### config.mk
export PLATFORM = ihp-sg13g2
export DESIGN_NAME = mem_copy_engine
export DESIGN_NICKNAME = d
export VERILOG_FILES = /design/src/rtl/mem_copy_engine.sv
export SDC_FILE = /design/constraint.sdc
export NUM_CORES = 1
export LEC_CHECK = 0
export CORE_MARGIN = 20
export CORE_UTILIZATION = 40
export CTS_BUF_LIST = sg13g2_buf_4 sg13g2_buf_8
export CTS_CLUSTER_SIZE = 5
export DETAILED_ROUTE_END_ITERATION = 8
export DONT_BUFFER_PORTS = 1
export PLACE_DENSITY = 0.56
export SLEW_MARGIN = 20
export SYNTH_ARGS = -nofsm -noshare
export SYNTH_HDL_FRONTEND = slang
export SYNTH_SLANG_ARGS = --single-unit
### constraint.sdc
create_clock -name clk -period 3.15 [get_ports clk]
set_clock_uncertainty 0.05 [all_clocks]
set_input_delay 0.1575 -clock clk [delete_from_list [all_inputs] [get_ports clk]]
set_output_delay 0.1575 -clock clk [all_outputs]
set_load 0.005 [all_outputs]
### src/rtl/mem_copy_engine.sv
// +-----------------------------------------------------------------------+
// | mem_copy_engine: block-copy DMA master for a single-port sync memory   |
// | Revision: 1.0                                                          |
// +-----------------------------------------------------------------------+
`default_nettype none

module mem_copy_engine #(
  parameter int ADDR_WIDTH = 8,
  parameter int DATA_WIDTH = 16,
  parameter int LEN_WIDTH  = ADDR_WIDTH + 1
) (
  input  logic                  clk,
  input  logic                  rst_n,
  input  logic                  start,
  input  logic [ADDR_WIDTH-1:0] src_addr,
  input  logic [ADDR_WIDTH-1:0] dst_addr,
  input  logic [LEN_WIDTH-1:0]  length,
  output logic                  busy,
  output logic                  done,
  output logic [LEN_WIDTH-1:0]  words_done,
  output logic [ADDR_WIDTH-1:0] mem_address,
  output logic [DATA_WIDTH-1:0] mem_data_in,
  output logic                  mem_write_enable,
  output logic                  mem_read_enable,
  input  logic [DATA_WIDTH-1:0] mem_data_out
);

  typedef enum logic [2:0] {
    S_IDLE  = 3'd0,
    S_READ  = 3'd1,
    S_WAIT  = 3'd2,
    S_WRITE = 3'd3,
    S_DONE  = 3'd4
  } state_t;

  state_t                state, state_next;
  logic [ADDR_WIDTH-1:0] src_ptr, src_next;
  logic [ADDR_WIDTH-1:0] dst_ptr, dst_next;
  logic [LEN_WIDTH-1:0]  remaining, remaining_next;
  logic [LEN_WIDTH-1:0]  words_next;
  logic [DATA_WIDTH-1:0] data_next;
  logic [ADDR_WIDTH-1:0] addr_next;
  logic                  busy_next, done_next, rd_next, wr_next;

  // Outputs are computed for the state being entered, so every output is a flop.
  always_comb begin
    state_next     = state;
    src_next       = src_ptr;
    dst_next       = dst_ptr;
    remaining_next = remaining;
    words_next     = words_done;
    data_next      = mem_data_in;
    addr_next      = mem_address;
    busy_next      = 1'b0;
    done_next      = 1'b0;
    rd_next        = 1'b0;
    wr_next        = 1'b0;

    case (state)
      S_IDLE: begin
        if (start) begin
          src_next       = src_addr;
          dst_next       = dst_addr;
          remaining_next = length;
          words_next     = '0;
          if (length == '0) begin
            state_next = S_DONE;
            done_next  = 1'b1;
          end else begin
            state_next = S_READ;
            busy_next  = 1'b1;
            rd_next    = 1'b1;
            addr_next  = src_addr;
          end
        end
      end
      S_READ: begin
        state_next = S_WAIT;
        busy_next  = 1'b1;
      end
      S_WAIT: begin
        // Read data is valid this cycle; it becomes the write data directly.
        state_next = S_WRITE;
        busy_next  = 1'b1;
        wr_next    = 1'b1;
        addr_next  = dst_ptr;
        data_next  = mem_data_out;
      end
      S_WRITE: begin
        src_next       = src_ptr + ADDR_WIDTH'(1);
        dst_next       = dst_ptr + ADDR_WIDTH'(1);
        words_next     = words_done + LEN_WIDTH'(1);
        remaining_next = remaining - LEN_WIDTH'(1);
        if (remaining == LEN_WIDTH'(1)) begin
          state_next = S_DONE;
          done_next  = 1'b1;
        end else begin
          state_next = S_READ;
          busy_next  = 1'b1;
          rd_next    = 1'b1;
          addr_next  = src_ptr + ADDR_WIDTH'(1);
        end
      end
      S_DONE: begin
        state_next = S_IDLE;
      end
      default: begin
        state_next = S_IDLE;
      end
    endcase
  end

  always_ff @(posedge clk) begin
    if (!rst_n) begin
      state            <= S_IDLE;
      src_ptr          <= '0;
      dst_ptr          <= '0;
      remaining        <= '0;
      words_done       <= '0;
      mem_data_in      <= '0;
      mem_address      <= '0;
      busy             <= 1'b0;
      done             <= 1'b0;
      mem_read_enable  <= 1'b0;
      mem_write_enable <= 1'b0;
    end else begin
      state            <= state_next;
      src_ptr          <= src_next;
      dst_ptr          <= dst_next;
      remaining        <= remaining_next;
      words_done       <= words_next;
      mem_data_in      <= data_next;
      mem_address      <= addr_next;
      busy             <= busy_next;
      done             <= done_next;
      mem_read_enable  <= rd_next;
      mem_write_enable <= wr_next;
    end
  end

endmodule

`default_nettype wire

==> impl_metrics.json, run 1 <==
{
  "synthDistinctLibCells": 34,
  "initial_utilization_pct": 41.90,
  "fill_cells": 884,
  "wl_per_cell_um": 26.22,
  "min-delay-path-class": "primary input to flip-flop",
  "period_minus_slack_ns": 1.736,
  "ys_warn_count": 1,
  "intPower_mw": 1.759,
  "antenna_found_initial": 0,
  "grt_first_pass_wirelength_um": 22380,
  "nNetsFinal": 579,
  "p_switching_uw": 487.1,
  "post_cts_resized": 0,
  "grt_max_degree": 17,
  "h-tree-depth": 4,
  "taps": 0,
  "share_comb_of_total_power_pct": 13.9,
  "power_density_nw_per_um2": 280.6,
  "finalWirelength_um": 14370,
  "fmax_mhz": 576.2,
  "die-area_um2": 27710,
  "postPlaceCellArea_um2": 6829,
  "clk_latency_ns": 0.33,
  "worst_pin_slew_ns": 0.3951,
  "synth_cells": 404,
  "layout-drive-gt1-share_pct": 4.015,
  "worstSetupEndpointType": "flip-flop",
  "maxSlewHeadroom_pct": 84.24,
  "clock_path_buffers": 2,
  "max_cap_violations": 0,
  "clk_pin_slew_ns": 0.03,
  "required_ns": 3.31,
  "drt_iter0_drc": 150,
  "p_seq_share_pct": 57.1,
  "ys_seq_area_share_pct": 49.78,
  "synth-seq-cells": 65,
  "cts_tree": "built",
  "diodes": 0,
  "post-route-util_pct": 52.42,
  "cts_root_buf": "buf_4",
  "first_global_vias": 3279,
  "p_leak_nw": 492.7,
  "final_area_um2": 8005,
  "most-common-layout-cells": "dfrbpq_1, tiehi, a21oi_1",
  "rsz0062_at_grt": "no",
  "failed_checks": "fanout limit",
  "core_um2": 15270,
  "vdd_ir_drop_max_uv": 4410,
  "drc": 0,
  "status": "finished, violations left",
  "grt_usage_pct": 7.189,
  "critical_path_arrival_ns": 1.89,
  "critical_path_class": "flip-flop to flip-flop",
  "viasPerCell": 5.951,
  "cts.sinks": 65,
  "hold_viol": 0,
  "min_period_over_period_pct": 55.10,
  "cp-start-kind": "flip-flop",
  "pwr-share-clk_pct": 29.0,
  "setup_viol": 0,
  "die_w_um": 166.5,
  "io_pins": 81,
  "portBuffers": 0,
  "avgSynthCellArea_um2": 15.84,
  "p_sw_share_pct": 21.68,
  "dp_hpwl_um": 10850,
  "maxSlewViolCount": 0,
  "row_count": 32,
  "netlist_area_um2": 6398,
  "dr.pass1.iters": 6,
  "drv_fanout": 1,
  "cp_max_fo": 8,
  "overflow": 0,
  "fin_tns_setup_ns": 0,
  "fp.dieH_um": 166.5,
  "gp_congestion": 0.5423,
  "ant_nets": 0,
  "syn_to_final_growth_pct": 25.13,
  "numCtsBuffers": 17,
  "vias": 3261
}
==> power groups by stage <==
stage	registers (mW)	clock network (mW)	logic, mW
finish	1.28	0.651	0.312
CTS	1.28	0.669	0.311
global placement	1.29	0	0.272
floorplan	1.27	0	0.230
detailed placement	1.30	0	0.274
global route	1.29	0.707	0.352
==> final cells by class <==
| cell class | count | area [µm²] | area share (%) |
|---|---|---|---|
| sequential | 65 | 3184 | 39.78 |
| multi-input combinational | 298 | 2869 | 35.83 |
| timing repair buffer | 76 | 941.7 | 11.76 |
| tie | 65 | 471.7 | 5.893 |
| clock buffer | 17 | 391.9 | 4.896 |
| clock inverter | 15 | 81.65 | 1.020 |
| inverter | 12 | 65.32 | 0.8160 |
==> cell families (layout without fill, tap and decap cells) <==
kind of cell | after synthesis | in the layout | synth area share (%)
flip-flops | 65 | 65 | 49.78
other | 1 | 65 | 0.1135
AO/OA/AOI/OAI | 117 | 117 | 18.37
buffers and inverters | 40 | 120 | 5.275
multiplexers | 4 | 4 | 1.135
XOR/XNOR | 8 | 8 | 1.815
AND/OR/NAND/NOR | 169 | 169 | 23.51
==> synth_stat cells <==
cell type | instances | area [µm²]
a21oi_1 | 58 | 526.2
inv_1 | 12 | 65.32
xor2_1 | 3 | 43.55
nand3_1 | 26 | 235.9
nand2b_1 | 10 | 90.72
nand3b_1 | 6 | 76.20
buf_8 | 3 | 70.76
xnor2_1 | 5 | 72.58
nor3_2 | 2 | 32.66
or2_1 | 3 | 27.22
a221oi_1 | 12 | 174.2
and2_1 | 4 | 36.29
nor3_1 | 16 | 145.2
nand2_1 | 36 | 261.3
a22oi_1 | 12 | 130.2
a21o_1 | 6 | 76.20
a21oi_2 | 1 | 14.52
nand4_1 | 3 | 32.66
buf_4 | 1 | 14.52
buf_2 | 7 | 63.50
o21ai_1 | 28 | 254.0
nor4_2 | 1 | 21.77
mux2_1 | 4 | 72.58
or4_1 | 3 | 43.55
and3_1 | 2 | 25.40
or3_1 | 2 | 25.40
dfrbpq_1 | 65 | 3184
buf_1 | 17 | 123.4
and4_1 | 1 | 14.52
nor2_2 | 1 | 10.89
nor2b_1 | 14 | 127.0
nor2_1 | 35 | 254.0
tiehi | 1 | 7.258
nor4_1 | 4 | 43.55
==> flip-flops by register name, summed over array words and instances, names as in the netlist <==
signal and flops:
remaining 9, busy 1, mem_data_in 16, dst_ptr 8, mem_read_enable 1, mem_write_enable 1
mem_address 8, done 1, state 3, src_ptr 8, words_done 9
==> through the flow <==
step                      worst slack [ns]  instances  hold slack, ns  power (mW)
after floorplan                      1.995        468          0.1892       1.502
after global placement               1.504        473          0.2052       1.566
after detailed placement             1.426        473          0.2040       1.570
after CTS                            1.406        548         0.01253       2.264
after global routing                 1.224        548         0.01781       2.349
final                                1.414        548         0.02210       2.246
==> per-layer routing <==
layer   GRT usage, %  routed length (µm)  vias to the layer above
Metal2         18.25                7325                     1487
Metal1             -                   -                     1694
Metal3         11.17                6438                       80
Metal4        0.1618                 601                        0
Metal5             0                   0                        -
==> critical path: stages (launching register included) <==
cell	delay, ns
dfrbpq_1	0.20
buf_1	0.17
nand3b_1	0.31
or4_1	0.28
nand3b_1	0.06
buf_1	0.16
buf_1	0.18
nor2b_1	0.14
nor3_1	0.05
==> worst paths after layout <==
| kind | from | to | slack [ns] | depth (start not counted) |
|---|---|---|---|---|
| max | state[1] | mem_address[1] | 1.41 | 8 |
| min | src_addr[1] | mem_address[1] | 0.02 | 3 |
| max reg2reg | state[1] | mem_address[1] | 1.41 | 8 |
| min reg2reg | words_done[4] | words_done[4] | 0.26 | 1 |
==> timing repair <==
item | in CTS | in global routing
endpoints found under the setup margin | 0 | 0
setup buffers | 0 | 0
hold buffers | 43 | 0
hold endpoints to repair | 49 | 0
Power figures use the tool's default switching activity.
==> run 2: changes to the inputs <==
--- a/config.mk
+++ b/config.mk
@@ -11,7 +11,7 @@
 export CTS_CLUSTER_SIZE = 5
 export DETAILED_ROUTE_END_ITERATION = 8
 export DONT_BUFFER_PORTS = 1
-export PLACE_DENSITY = 0.56
+export PLACE_DENSITY = 0.58
 export SLEW_MARGIN = 20
 export SYNTH_ARGS = -nofsm -noshare
 export SYNTH_HDL_FRONTEND = slang
==> constraint.sdc (replaced) <==
create_clock -name clk -period 1.4 [get_ports clk]
set_clock_uncertainty 0.05 [all_clocks]
set_input_delay 0.07 -clock clk [delete_from_list [all_inputs] [get_ports clk]]
set_output_delay 0.07 -clock clk [all_outputs]
set_load 0.005 [all_outputs]
==> run 2 against run 1 <==
Against the previous run: the run still ends with fanout limit unresolved; setup slack worse by 1.3 ns; largest cell class unchanged; critical path depth shrank 1; first-iteration DRC count rose by 8.7%.
==> impl_metrics.json, run 2 (synthesized netlist as in run 1, its figures left out) <==
{
  "largest_reg_flops": 16,
  "layout-drive-gt1-share_pct": 5.079,
  "finalNonFillerCells": 571,
  "top_regs": "mem_data_in: 16 flops, remaining: 9 flops, words_done: 9 flops",
  "min_period_over_period_pct": 94.77,
  "post_cts_resized": 0,
  "max_cap_violations": 0,
  "h-tree-depth": 4,
  "power_density_nw_per_um2": 617.8,
  "vdd_ir_drop_max_uv": 11550,
  "cp_max_fo": 7,
  "grt_max_degree": 17,
  "hold_viol": 0,
  "cts.sinks": 65,
  "first_global_vias": 3483,
  "intPower_mw": 3.982,
  "p_sw_share_pct": 21.51,
  "cp-start-kind": "flip-flop",
  "required_ns": 1.55,
  "diodes": 0,
  "clk_pin_slew_ns": 0.03,
  "p_leak_nw": 482.5,
  "clk_latency_ns": 0.33,
  "die_w_um": 166.5,
  "pwr-share-clk_pct": 28.6,
  "grt_busiest_layer": "Metal2",
  "status": "finished, violations left",
  "grt_usage_pct": 7.038,
  "dpl.cell_count": 492,
  "p_switching_mw": 1.091,
  "worst-r2r-cell-count": 7,
  "die-area_um2": 27710,
  "nNetsFinal": 602,
  "drt_iter0_drc": 163,
  "cts_tree": "built",
  "period_minus_slack_ns": 1.327,
  "drv_fanout": 1,
  "largest-register": "mem_data_in",
  "overflow": 0,
  "worstSetupEndpointType": "flip-flop",
  "dr.pass1.iters": 4,
  "fin_tns_setup_ns": 0,
  "vias": 3328,
  "io_pins": 81,
  "worst_pin_slew_ns": 0.2914,
  "cts_root_buf": "buf_4",
  "grt.metal2_usage_pct": 17.09,
  "wl_per_cell_um": 24.70,
  "dp_hpwl_um": 10950,
  "viasPerCell": 5.828,
  "critical_path_class": "flip-flop to flip-flop",
  "portBuffers": 0,
  "antenna_found_initial": 0,
  "maxSlewViolCount": 0,
  "numCtsBuffers": 17,
  "setup_viol": 0,
  "grt_use_metal4_pct": 0.04854,
  "p_seq_share_pct": 56.8,
  "most-common-layout-cells": "dfrbpq_1, tiehi, a21oi_1",
  "clock_path_buffers": 2,
  "grt_first_pass_wirelength_um": 22330,
  "syn_to_final_growth_pct": 28.39,
  "core_um2": 15270,
  "fp.dieH_um": 166.5,
  "row_count": 32,
  "share_comb_of_total_power_pct": 14.6,
  "fill_cells": 866,
  "failed_checks": "fanout limit",
  "holdPathStages": 4,
  "initial_utilization_pct": 41.90,
  "drc": 0,
  "min-delay-path-class": "primary input to flip-flop",
  "fmax_mhz": 753.7,
  "ant_nets": 0,
  "critical_path_arrival_ns": 1.47,
  "grtUsagemetal3_pct": 11.62,
  "maxSlewHeadroom_pct": 88.38,
  "gp_congestion": 0.5535,
  "finalWirelength_um": 14100,
  "taps": 0
}
[run 2: changes by cell type in the layout (fill, tap and decap cells not counted), sizes merged]
cell / before / now
dlygate4sd3: 43 / 45
buf: 50 / 71
[run 2: final cells by class]
cell class	count	area (µm²)	share of cell area, %
Sequential cell	65	3184	38.77
Tie cell	65	471.7	5.743
Timing Repair Buffer	99	1150	14.00
Inverter	12	65.32	0.7952
Clock inverter	15	81.65	0.9940
Multi-Input combinational cell	298	2869	34.92
Clock buffer	17	391.9	4.771
[run 2: through the flow]
stage	hold WS, ns	area, µm²	utilization [%]	setup WS, ns	power, mW
after floorplan	0.1017	6862	-	0.2447	3.378
after global placement	0.1164	6982	45.72	0.1070	3.546
after detailed placement	0.1189	6982	45.72	0.07069	3.559
after CTS	0.004892	8190	53.64	0.05902	5.107
after global routing	0.01813	8214	53.79	-0.01477	5.305
final	0.003647	8214	53.79	0.07318	5.074
[run 2: power by group through the flow]
stage	registers, mW	logic [mW]	clock network [mW]
after global routing	2.90	0.832	1.57
after CTS	2.89	0.734	1.49
final	2.88	0.739	1.45
after floorplan	2.86	0.517	0
after detailed placement	2.91	0.646	0
after global placement	2.91	0.637	0
[run 2: repair_timing]
action	4_1_cts	5_1_grt
setup endpoints to repair	0	12
endpoints found under the hold margin	56	0
setup buffers	0	2
hold buffers	45	0
[run 2: worst max-delay path, stage by stage (launching register included)]
cell and delay [ns]:
dfrbpq_1 0.25, nand3b_1 0.13, buf_4 0.12, or4_1 0.22, nand3b_1 0.07, buf_1 0.16
a221oi_1 0.10, nor3_1 0.10
[run 2: path summary, 6_finish.rpt]
path                       start              end  slack (ns)
setup reg to reg        state[0]   mem_address[7]        0.07
hold reg to reg   mem_data_in[8]   mem_data_in[8]        0.26
setup / recovery        state[0]   mem_address[7]        0.07
hold / removal         length[1]  mem_read_enable       0.004
[run 2: per-layer routing]
metal / vias up / wire (µm)
Metal2: 1495 / 7075
Metal5: - / 24
Metal1: 1738 / -
Metal4: 4 / 434
Metal3: 91 / 6569
==> run 3: changes to the inputs <==
--- a/config.mk
+++ b/config.mk
@@ -5,13 +5,14 @@
 export SDC_FILE = /design/constraint.sdc
 export NUM_CORES = 1
 export LEC_CHECK = 0
+export CAP_MARGIN = 20
 export CORE_MARGIN = 20
 export CORE_UTILIZATION = 40
 export CTS_BUF_LIST = sg13g2_buf_4 sg13g2_buf_8
 export CTS_CLUSTER_SIZE = 5
 export DETAILED_ROUTE_END_ITERATION = 8
 export DONT_BUFFER_PORTS = 1
-export PLACE_DENSITY = 0.58
+export PLACE_DENSITY = 0.56
 export SLEW_MARGIN = 20
 export SYNTH_ARGS = -nofsm -noshare
 export SYNTH_HDL_FRONTEND = slang
==> constraint.sdc (replaced) <==
create_clock -name clk -period 1.46 [get_ports clk]
set_clock_uncertainty 0.05 [all_clocks]
set_input_delay 0.073 -clock clk [delete_from_list [all_inputs] [get_ports clk]]
set_output_delay 0.073 -clock clk [all_outputs]
set_load 0.005 [all_outputs]
==> run 3 against run 2 <==
Against the previous run: the run still ends with fanout limit unresolved; global-route usage barely moved; hold slack better by 0.0014 ns; sequential power down 4%; critical path depth unchanged; first-iteration DRC count rose by 50%; utilization up 0.083 points; register-to-register slack improved by 0.04 ns; critical path type unchanged; critical endpoint is now dst_ptr[6]; largest power group unchanged.
==> impl_metrics.json, run 3 (synthesized netlist as in run 1, its figures left out) <==
{
  "h-tree-depth": 4,
  "cts_root_buf": "buf_4",
  "diodes": 0,
  "rsz0062_at_grt": "no",
  "grt_first_pass_wirelength_um": 22010,
  "dr.pass1.iters": 4,
  "vias": 3262,
  "nNetsFinal": 602,
  "min_period_over_period_pct": 92.35,
  "vdd_ir_drop_max_uv": 10670,
  "setup_viol": 0,
  "finalWirelength_um": 14050,
  "dp_slack_ns": 0.05164,
  "initial_utilization_pct": 41.90,
  "grt_usage_pct": 6.989,
  "failed_checks": "fanout limit",
  "io_pins": 81,
  "postPlaceCellArea_um2": 6949,
  "cp_max_fo": 7,
  "numCtsBuffers": 17,
  "critPathMaxStageDelay_ns": 0.21,
  "antenna_found_initial": 0,
  "viasPerCell": 5.713,
  "first_global_vias": 3361,
  "layout_setup_ws_ns": 0.1116,
  "core_um2": 15270,
  "portBuffers": 0,
  "p_leak_nw": 478.8,
  "fill_cells": 887,
  "clk_latency_ns": 0.34,
  "min-delay-path-class": "primary input to flip-flop",
  "path_buf_inv": 3,
  "critical_path_class": "flip-flop to flip-flop",
  "fin_tns_setup_ns": 0,
  "die-area_um2": 27710,
  "drt_iter0_drc": 244,
  "taps": 0,
  "multi_input_area_um2": 2872,
  "ant_nets": 0,
  "layout-drive-gt1-share_pct": 5.604,
  "dp_hpwl_um": 10740,
  "drc": 0,
  "largest-register": "mem_data_in",
  "largest_reg_flops": 16,
  "most-common-layout-cells": "dfrbpq_1, tiehi, a21oi_1",
  "status": "finished, violations left",
  "hold_viol": 0,
  "dpl.cell_count": 487,
  "gp_congestion": 0.5401,
  "critPathTopFamily": "buffers and inverters",
  "worstSetupEndpointType": "flip-flop",
  "critical_path_arrival_ns": 1.50,
  "clock_path_buffers": 2,
  "cts.sinks": 65,
  "final_area_um2": 8226,
  "cp_common_cell": "buf_1",
  "required_ns": 1.61,
  "die_w_um": 166.5,
  "max_cap_violations": 0,
  "overflow": 0,
  "fmax_mhz": 741.6,
  "cp-start-kind": "flip-flop",
  "maxSlewViolCount": 0,
  "fp.dieH_um": 166.5,
  "cp_cell_sequence": "buf_1 -> or3_1 -> nor2_1 -> buf_1 -> buf_1 -> a22oi_1 -> a21oi_1",
  "worst_pin_slew_ns": 0.2903,
  "row_count": 32,
  "clk_pin_slew_ns": 0.03,
  "top_regs": "mem_data_in: 16 flops, remaining: 9 flops, words_done: 9 flops",
  "finalNonFillerCells": 571,
  "reg2reg_setup_slack_ns": 0.11,
  "post-route-util_pct": 53.87,
  "period_minus_slack_ns": 1.348,
  "cpMaxStageDelayCell": "dfrbpq_1",
  "syn_to_final_growth_pct": 28.59,
  "seq_area_um2": 3184,
  "drv_fanout": 1,
  "cts_tree": "built",
  "maxSlewHeadroom_pct": 88.42,
  "grt_max_degree": 17,
  "power_density_nw_per_um2": 593.5,
  "wl_per_cell_um": 24.61
}
==> run 3: through the flow <==
stage,total power [mW],hold slack [ns]
2_1_floorplan,3.239,0.1047
3_3_place_gp,3.401,0.1176
3_5_place_dp,3.410,0.1207
4_1_cts,4.909,0.0006814
5_1_grt,5.114,0.002629
6_report,4.882,0.005066
==> run 3: area by class of cell <==
cell class                      instances  area share, %
Tie cell                               65          5.734
Timing Repair Buffer                   99          14.09
Sequential cell                        65          38.71
Multi-Input combinational cell        298          34.91
Inverter                               12         0.7940
Clock buffer                           17          4.764
Clock inverter                         15         0.9925
==> run 3: worst reg2reg max path, stage by stage, from the launching register on <==
cell,delay (ns)
dfrbpq_1,0.21
buf_1,0.13
or3_1,0.19
nor2_1,0.11
buf_1,0.16
buf_1,0.17
a22oi_1,0.12
a21oi_1,0.08
==> run 3: final timing paths <==
path,from,cells past startpoint,endpoint
setup / recovery,state[0],7,dst_ptr[6]
hold / removal,length[5],4,mem_read_enable
hold reg to reg,mem_data_in[4],2,mem_data_in[4]
setup reg to reg,state[0],7,dst_ptr[6]
==> run 3: per-layer routing <==
layer   vias up  part of all wire [%]  GRT usage, %  routed length (µm)
Metal2     1473                    54         17.52                7521
Metal3       50                    45         11.15                6344
Metal1     1739                     -             -                   -
Metal5        -                     0             0                   0
Metal4        0                   1.3             0                 187
==> run 3: repair_timing <==
item | CTS | global route
setup buffers | 0 | 7
endpoints found under the hold margin | 55 | 1
resized for setup | 0 | 1
endpoints found under the setup margin | 0 | 17
hold buffers | 44 | 1
==> run 3: where the power goes <==
part	total [mW]	internal, mW	switching [mW]
Combinational	0.724	0.327	0.397
Clock	1.39	0.856	0.538
Sequential	2.76	2.65	0.113
Total	4.88	3.83	1.05
